File: config.mk
export PLATFORM = asap7
export DESIGN_NAME = encoder_8_3_seq
export DESIGN_NICKNAME = d
export VERILOG_FILES = /design/src/rtl/encoder_8_3_seq.sv
export SDC_FILE = /design/constraint.sdc
export NUM_CORES = 1
export LEC_CHECK = 0
export BUFFER_PORTS_ARGS = -buffer_cell BUFx2_ASAP7_75t_R
export CORE_MARGIN = 3
export CORE_UTILIZATION = 52
export CORNER = TC
export DETAILED_ROUTE_END_ITERATION = 10
export PLACE_DENSITY = 0.76
export SYNTH_ARGS = -nofsm -noshare
export SYNTH_HDL_FRONTEND = slang
export SYNTH_SLANG_ARGS = --single-unit
File: constraint.sdc
# times in ps, capacitances in fF
create_clock -name sys_clk -period 293 [get_ports sys_clk]
set_input_delay 14.65 -clock sys_clk [delete_from_list [all_inputs] [get_ports sys_clk]]
set_output_delay 14.65 -clock sys_clk [all_outputs]
set_load 1 [all_outputs]
File: src/rtl/encoder_8_3_seq.sv
// Sequential 8-to-3 encoder.
// Rising edges on the request lines are captured into a pending set. One pending
// index at a time moves into a single-entry output register, which is presented
// over a valid/ready handshake. Selection is either fixed priority (lowest index
// first) or rotating (search starts just above the last index emitted).
module encoder_8_3_seq #(
    parameter bit ROUND_ROBIN = 1'b0
) (
    input  logic       sys_clk,
    input  logic       sys_rst,
    input  logic [7:0] in_req,
    output logic [2:0] code_out,
    output logic       code_valid,
    input  logic       code_ready,
    output logic [7:0] pending,
    output logic       lost,
    output logic       busy
);

    logic [7:0] prev_req;
    logic [2:0] last_idx;
    logic [7:0] rise;
    logic       load;
    logic       any_pend;
    logic [2:0] sel;
    logic [2:0] idx;
    logic       found;
    logic [7:0] take_mask;

    // Edge detect, output-stage availability and the bit leaving pending this cycle
    always_comb begin
        rise      = in_req & ~prev_req;
        load      = ~code_valid | code_ready;
        any_pend  = |pending;
        take_mask = (load && any_pend) ? (8'd1 << sel) : 8'd0;
        busy      = code_valid | any_pend;
    end

    // Pick the next index from the registered pending set only; new rises wait a cycle
    always_comb begin
        sel   = 3'd0;
        idx   = 3'd0;
        found = 1'b0;
        if (ROUND_ROBIN) begin
            // Walk last_idx+1 .. last_idx+8 modulo 8; the 3-bit add provides the wrap
            for (int i = 1; i <= 8; i++) begin
                idx = last_idx + 3'(i);
                if (!found && pending[idx]) begin
                    sel   = idx;
                    found = 1'b1;
                end
            end
        end else begin
            // Scan high to low so the lowest set bit is the one left in sel
            for (int i = 7; i >= 0; i--) begin
                if (pending[i]) begin
                    sel = 3'(i);
                end
            end
        end
    end

    // Pending set, output register, rotation pointer and loss flag
    always_ff @(posedge sys_clk) begin
        prev_req <= in_req;
        if (sys_rst) begin
            code_out   <= 3'd0;
            code_valid <= 1'b0;
            pending    <= 8'd0;
            lost       <= 1'b0;
            last_idx   <= 3'd7;
        end else begin
            // A rise only counts as lost when its bit is already waiting and stays waiting
            lost    <= |(rise & pending & ~take_mask);
            pending <= (pending & ~take_mask) | rise;
            if (load) begin
                if (any_pend) begin
                    code_out   <= sel;
                    code_valid <= 1'b1;
                    last_idx   <= sel;
                end else begin
                    code_valid <= 1'b0;
                end
            end
        end
    end

endmodule

==> results.md, run 1 <==
* TritonCTS clock tree: built
* Final Non-Filler Cells at 184
* Diode count at 0
* Routed WL at 271 µm
* Via count at 1011
* Slew Limit Fails at 0
* Leakage power at 14.55 nW
* Most common cell after layout, fill and taps aside: BUFx2
* Post-CTS setup buffers at 0
* Area fraction of the dominant cell type after synthesis at 47.14%
* DPL Wire Length at 215.4 µm
* Hold slack at 10.25 ps
* Power Density at 10160 nW/µm²
* M4 Wirelength at 41 µm
* Post-CTS Hold Buffers at 25
* Core area at 22.80 µm²
* Least-Margin Pin Slew at 66.94 ps
* Most frequent cells in the layout: BUFx2, DFFHQNx1, INVx1, NAND2x1
* Slew HR at 79.08%
* Final worst slack at 31.16 ps
* Die width at 11.00 µm
* Required time of the critical path at 329 ps
* Final-stage net count at 162
* GP Congestion at 0.4559
* Setup Skew at 4.160 ps
* Unique masters post-synth at 19
* Clock buffer depth at 2
* RSZ-0062 raised after global routing: false
* TritonCTS Buffers at 3
* Gr usage total at 2.884%
* Area of the die at 121.0 µm²
* Seq/Total Area, Yosys at 47.14%
* Peak supply drop at 3898 µV
* DR iter-0 viols at 5
* Post-synthesis cell count at 97
* Height of the die at 11.00 µm
* H-tree levels at 1
* Syn-to-layout area delta at 36.59%
* Synth Cell Area at 12.99 µm²
* Clock-pin slew on the worst setup and hold paths at 35 ps
* Wl on M2 at 92 µm
* HP Class: input pin to register
* Period utilization at 89.37%
* Yosys warning count at 1
* Fmax at 3819 MHz
* Mapped Nets at 108
* Vias in the first global route at 1023
* Worst skew pair latency at 47 ps
* Min Tclk post-route at 261.8 ps
* First-pass GRT wire length at 458 µm
* CP max FO at 5
* Kind of critical path: register to register
* DR vias/cell at 5.495
* DP Worst Slack at 32.71 ps
* Worst EP arrival at 298 ps
* Worst setup EP type: register
* Sink Count at 21
* Setup crit start kind: register
* Post-CTS sizing at 0
* Final hold vios at 0
* Seq cells post-synth at 21
* IO Port Bufs at 24
* Outcome: finished, final reports clean
* Max-Cap Viols at 0
* Max Used Layer: M5
* Share of cells above drive strength 1 at 46.67%
* Gr ovfl total at 0
* Synth area leader: DFFHQNx1
* DRC Markers at 0
* Setup TNS at 0 ps
* Row cnt at 17
* Initial core utilization at 56.97%
* Pin count of the biggest net entering global routing at 12
* M3 routed WL at 122 µm
* Synth area leaders: DFFHQNx1, NAND2x1, AOI21x1
* Post-DRT Antenna Nets at 0
* Final setup fails at 0
* Placed Instances at 154
* Root Driver: BUFx2
* Wire per inst at 1.473 µm
* Initial DRT Pass Iterations at 2
* # IOs at 25
* Avg Synthesized Cell Area at 0.1339 µm²
power by group:
group / internal (mW) / switching, mW
Sequential: 0.0904 / 0.00578
Clock: 0.0140 / 0.0248
Combinational: 0.0248 / 0.0206
critical path, cell delays in order (launching register included):
cell,delay (ps)
DFFHQNx1,75
OR2x6,39
AO21x1,25
OA22x2,28
OA211x2,36
OA211x2,37
AOI21x1,12
final cells by class:
class,instances,area [µm²]
inverter,15,0.6561
fill,108,5.059
multi-input combinational,59,5.949
timing repair buffer,51,3.732
clock buffer,4,0.2916
tap,34,0.9914
sequential,21,6.124
cells in the mapped netlist:
cell	count
AND2x2	1
AND3x1	4
AND4x1	2
AND4x2	1
AO21x1	9
AOI21x1	9
BUFx3	1
BUFx8	1
DFFHQNx1	21
INVx1	15
NAND2x1	14
NOR2x1	2
OA211x2	5
OA21x2	4
OA22x2	2
OAI21x1	2
OR2x2	1
OR2x6	1
OR3x1	2
layer usage:
metal / up-vias / GRT usage [%]
M7: - / 0
M6: 0 / 0
M5: 0 / 1.285
M4: 15 / 2.418
M3: 54 / 5.305
M2: 513 / 5.223
M1: 429 / -
through the flow:
step,area [µm²],utilization [%],total power [mW]
after floorplan,12.99,-,0.1282
after global placement,15.56,68.22,0.1394
after detailed placement,15.56,68.22,0.1397
after CTS,17.67,77.49,0.1811
after global routing,17.74,77.81,0.1861
final,17.74,77.81,0.1804
flip-flops by register name, indices dropped and copies added, names as in the netlist:
signal and flops:
lost 1, code_out 3, prev_req 8, pending 8, code_valid 1
worst paths after layout:
check | cells past startpoint | end | startpoint | slack, ps
worst max-delay path | 6 | lost | code_valid | 31
worst min-delay path | 3 | pending[0] | sys_rst | 10
worst max register to register | 6 | lost | code_valid | 31
worst min register to register | 2 | pending[3] | prev_req[3] | 55
kinds of logic after synthesis:
kind of cell           share of synthesized area, %
AO/OA/AOI/OAI                                 25.81
buffers and inverters                         7.071
flip-flops                                    47.14
AND/OR/NAND/NOR                               19.98
Note: power is estimated with default switching activity, not from simulation.
==> run 2: changes to the inputs <==
--- a/config.mk
+++ b/config.mk
@@ -5,9 +5,10 @@
 export SDC_FILE = /design/constraint.sdc
 export NUM_CORES = 1
 export LEC_CHECK = 0
+export ABC_AREA = 1
 export BUFFER_PORTS_ARGS = -buffer_cell BUFx2_ASAP7_75t_R
 export CORE_MARGIN = 3
-export CORE_UTILIZATION = 52
+export CORE_UTILIZATION = 53
 export CORNER = TC
 export DETAILED_ROUTE_END_ITERATION = 10
 export PLACE_DENSITY = 0.76
==> run 2 against run 1 <==
Cell count rose by 7.1%. Clock skew rose by 1.1 ps. Sequential cell count did not move. Clock power rose by 1%. Critical endpoint unchanged. Largest cell class is now multi-input combinational cells.
==> results.md, run 2 <==
* Switch share at 30.37%
* Worst path slowest cell: DFFHQNx1
* Area of the die at 123.1 µm²
* HP Start: code_ready
* # IOs at 25
* Initial DRT Pass Iterations at 2
* DR vias/cell at 5.117
* Via count at 1008
* Peak supply drop at 5272 µV
* Yosys warning count at 1
* Clock Power Share at 20.8%
* First-pass GRT wire length at 486 µm
* GP Congestion at 0.4608
* Final-stage net count at 175
* Dominant cell by count in the synthesized netlist: DFFHQNx1
* Post-CTS setup buffers at 0
* Switching power of the nets at 57.09 µW
* Worst EP arrival at 290 ps
* Area fraction of the dominant cell type after synthesis at 44.54%
* Largest registers: pending x8, prev_req x8, code_out x3
* Die width at 11.09 µm
* DRC Markers at 0
* Placed cell area at 16.42 µm²
* Height of the die at 11.09 µm
* Final worst slack at 36.18 ps
* Post-CTS sizing at 0
* Period utilization at 87.65%
* Ys async rst share at 0%
* Mapped Nets at 120
* Most frequent cells in the layout: BUFx2, DFFHQNx1, INVx1, NAND2x1, AOI21x1
* Internal power at 130.8 µW
* Critical R2R Launch: pending[3]
* Seq pwr share at 51.0%
* Sink Count at 21
* Clock-pin slew on the worst setup and hold paths at 37 ps
* Post-synthesis cell count at 109
* Final Cell Area at 18.68 µm²
* Combinational share of power at 28.1%
* Unique masters post-synth at 16
* Fmax at 3894 MHz
* Synth area leaders: DFFHQNx1, AOI21x1, OA21x2
* Required time of the critical path at 326 ps
* Wire per inst at 1.497 µm
* CP Launch Point: pending[3]
* Setup Skew at 5.266 ps
* Share of the core filled with cells at 81.02%
* Outcome: finished, final reports clean
* Synth area leader: DFFHQNx1
* Synth Cell Area at 13.75 µm²
* Min Tclk post-route at 256.8 ps
* Root Driver: BUFx2
* Worst setup EP type: register
* Slew Limit Fails at 0
* DR iter-0 viols at 4
* Power Density at 10060 nW/µm²
* Row cnt at 17
* CP max FO at 4
* Setup TNS at 0 ps
* Least-Margin Pin Slew at 59.65 ps
* DPL Wire Length at 228 µm
* Post-DRT Antenna Nets at 0
* Syn-to-layout area delta at 35.84%
* Pin count of the biggest net entering global routing at 12
* H-tree levels at 1
* Share of cells above drive strength 1 at 50.31%
* Synth top cells by count: DFFHQNx1, INVx1, AOI21x1, NAND2x1, OA21x2
* TritonCTS clock tree: built
* RSZ-0062 raised after global routing: false
* Routed WL at 295 µm
* Wl on M2 at 99 µm
* Worst skew pair latency at 48 ps
* Core area at 23.05 µm²
* Dominant register cell in the synthesized netlist: DFFHQNx1
* Gr ovfl total at 0
* Leakage power at 15.42 nW
* Kind of critical path: register to register
* Most common cell after layout, fill and taps aside: BUFx2
* Max-Cap Viols at 0
* Avg Synthesized Cell Area at 0.1261 µm²
* Final hold vios at 0
* Post-CTS Hold Buffers at 27
* M4 Wirelength at 43 µm
* Initial core utilization at 59.65%
* Slew HR at 81.36%
* Gr usage total at 3.095%
* CP peak stage delay at 78 ps
* TritonCTS Buffers at 3
* Diode count at 0
* Setup crit start kind: register
* Seq cells post-synth at 21
* M3 routed WL at 139 µm
* IO Port Bufs at 24
* Total power at 187.9 µW
* Final setup fails at 0
* HP Class: input pin to register
* Seq/Total Area, Yosys at 44.54%
* Clock buffer depth at 2
* Critical path, cell by cell: NAND2x2 > INVx3 > AND2x4 > NAND2x2 > NOR2x1 > AOI21x1 > NAND2x1 > NAND2x1 > NOR2x1 > AOI21x1
* Vias in the first global route at 1060
* DP Worst Slack at 42.99 ps
[run 2: cell types whose count changed after synthesis, moves of 3 or more]
cell and change:
AO21x1 -7, OAI21x1 +3, AND3x1 -3, INVx1 +5
AND2x2 +8, OA211x2 -5, AOI21x1 +3, NOR2x1 +5
OA21x2 +7
[run 2: worst paths after layout]
kind / cells after the start / end / slack (ps)
hold reg to reg: 2 / code_out[0] / 66
setup / recovery: 10 / lost / 36
setup reg to reg: 10 / lost / 36
hold / removal: 3 / code_valid / 2
[run 2: critical path, delay by kind of cell, from the launching register on]
family,cells,cell delay [ps]
buffers and inverters,1,11
AOI/OAI and AO/OA,2,32
DFF,1,78
and+or+nand+nor,7,120
[run 2: kinds of logic after synthesis]
family                 Yosys count  share of synthesized area (%)
AOI/OAI and AO/OA               30                          23.86
buffers and inverters           24                          8.271
and+or+nand+nor                 34                          23.33
DFF                             21                          44.54
[run 2: cell type report]
| type | count | area, µm² |
|---|---|---|
| multi-input combinational | 64 | 6.488 |
| tap | 34 | 0.9914 |
| clock buffer | 4 | 0.2916 |
| inverter | 23 | 1.064 |
| fill | 115 | 4.374 |
| sequential | 21 | 6.124 |
| timing repair buffer | 51 | 3.718 |
[run 2: stage by stage]
| stage | instances | hold WS, ps |
|---|---|---|
| after CTS | 197 | 2.281 |
| after global routing | 197 | 0.8100 |
| after floorplan | 109 | 4.044 |
| final | 197 | 2.346 |
| after global placement | 166 | 21.32 |
| after detailed placement | 166 | 21.39 |
[run 2: per-layer routing]
layer / up-vias / track usage (%) / part of all wire, %
M1: 442 / - / -
M2: 515 / 5.287 / 34
M3: 40 / 6.114 / 47
M4: 11 / 2.696 / 15
M5: 0 / 1.081 / 4.4
M6: 0 / 0 / 0
M7: - / 0 / 0
[run 2: power by group through the flow]
stage               logic [mW]  registers, mW  clock network [mW]
floorplan               0.0357         0.0989                   0
global placement        0.0469         0.0993                   0
detailed placement      0.0473         0.0994                   0
CTS                     0.0533         0.0959              0.0395
global route            0.0564         0.0963              0.0420
finish                  0.0529         0.0959              0.0392
==> run 3: changes to the inputs <==
--- a/config.mk
+++ b/config.mk
@@ -11,7 +11,7 @@
 export CORE_UTILIZATION = 53
 export CORNER = TC
 export DETAILED_ROUTE_END_ITERATION = 10
-export PLACE_DENSITY = 0.76
+export PLACE_DENSITY = 0.79
 export SYNTH_ARGS = -nofsm -noshare
 export SYNTH_HDL_FRONTEND = slang
 export SYNTH_SLANG_ARGS = --single-unit
==> run 3 against run 2 <==
Clock skew shrank 1.8 ps. Power shrank 0.21%. Non-clock buffer count grew 1. Critical endpoint unchanged. Largest power group unchanged.
==> results.md, run 3 (synthesis gave the netlist of run 2 again) <==
* Setup TNS at 0 ps
* Total power at 187.5 µW
* Routed WL at 286 µm
* Final setup fails at 0
* Row cnt at 17
* Max-Cap Viols at 0
* GP Congestion at 0.4625
* Setup crit start kind: register
* Slew HR at 81.91%
* Peak supply drop at 3937 µV
* Most frequent cells in the layout: BUFx2, DFFHQNx1, INVx1, NAND2x1, AOI21x1
* DR vias/cell at 5.000
* Via count at 990
* Share of the core filled with cells at 81.34%
* Root Driver: BUFx2
* Post-CTS Hold Buffers at 27
* Switch share at 30.13%
* Initial DRT Pass Iterations at 2
* Period utilization at 86.14%
* TritonCTS Buffers at 3
* DP Worst Slack at 41.79 ps
* Final Cell Area at 18.75 µm²
* Least-Margin Pin Slew at 57.87 ps
* Slew Limit Fails at 0
* Clock buffer depth at 2
* HP Class: input pin to register
* Wire per inst at 1.444 µm
* Clock Power Share at 20.7%
* DPL Wire Length at 223.7 µm
* Worst skew pair latency at 46 ps
* Vias in the first global route at 1039
* Die width at 11.09 µm
* Area of the die at 123.1 µm²
* Hold slack at 10.62 ps
* Seq pwr share at 51.1%
* Gr usage total at 2.995%
* Syn-to-layout area delta at 36.37%
* Final-stage net count at 176
* Fmax at 3962 MHz
* Core area at 23.05 µm²
* H-tree levels at 1
* Post-CTS setup buffers at 0
* CP max FO at 4
* Gr ovfl total at 0
* Internal power at 131.0 µW
* Fillcell total at 103
* # IOs at 25
* Final worst slack at 40.61 ps
* Initial core utilization at 59.65%
* Switching power of the nets at 56.50 µW
* Diode count at 0
* Post-DRT Antenna Nets at 0
* RSZ-0062 raised after global routing: false
* Height of the die at 11.09 µm
* Sink Count at 21
* Final Non-Filler Cells at 198
* Final hold vios at 0
* TritonCTS clock tree: built
* Most common cell after layout, fill and taps aside: BUFx2
* Setup Skew at 3.457 ps
* Share of cells above drive strength 1 at 50.61%
* Post-CTS sizing at 0
* DR iter-0 viols at 17
* IO Port Bufs at 24
* Min Tclk post-route at 252.4 ps
* Power Density at 10000 nW/µm²
* Pin count of the biggest net entering global routing at 12
* DRC Markers at 0
* Largest registers: pending x8, prev_req x8, code_out x3
* First-pass GRT wire length at 468 µm
* Leakage power at 15.49 nW
* Combinational share of power at 28.2%
* Placed Instances at 166
* Worst setup EP type: register
* Required time of the critical path at 327 ps
* Kind of critical path: register to register
* Outcome: finished, final reports clean
* Placed cell area at 16.42 µm²
* Clock-pin slew on the worst setup and hold paths at 35 ps
* Worst EP arrival at 287 ps
[run 3: power by group through the flow]
stage / Sequential (mW) / Clock (mW) / Combinational (mW)
floorplan: 0.0989 / 0 / 0.0357
global placement: 0.0993 / 0 / 0.0469
detailed placement: 0.0994 / 0 / 0.0472
CTS: 0.0959 / 0.0394 / 0.0533
global route: 0.0963 / 0.0426 / 0.0560
finish: 0.0959 / 0.0388 / 0.0528
[run 3: worst paths after layout]
path,from,slack (ps),cells after the start,endpoint
setup / recovery,pending[3],41,10,lost
hold / removal,sys_rst,11,4,code_out[2]
setup reg to reg,pending[3],41,10,lost
hold reg to reg,code_out[0],66,2,code_out[0]
[run 3: worst max-delay path: stages, from the launching register on]
cell      delay, ps
DFFHQNx1         76
NAND2x2          26
INVx3            11
AND2x4           20
NAND2x2          15
NOR2x1           17
AOI21x1          19
NAND2x1          13
NAND2x1          16
NOR2x1           13
AOI21x1          13
[run 3: layout make-up]
type                    instances  area [µm²]  area share, %
multi-input cells              64       6.488          34.60
flip-flops and latches         21       6.124          32.66
repair buffers                 52       3.791          20.22
inverters                      23       1.064          5.677
well taps                      34      0.9914          5.288
clock buffers                   4      0.2916          1.555
[run 3: per-layer routing]
metal / share of wire [%] / track usage (%) / wire length [µm]
M2: 35 / 5.345 / 100
M3: 43 / 5.429 / 123
M4: 14 / 2.436 / 41
M5: 7.0 / 1.604 / 20
M6: 0 / 0 / 0
M7: 0 / 0 / 0
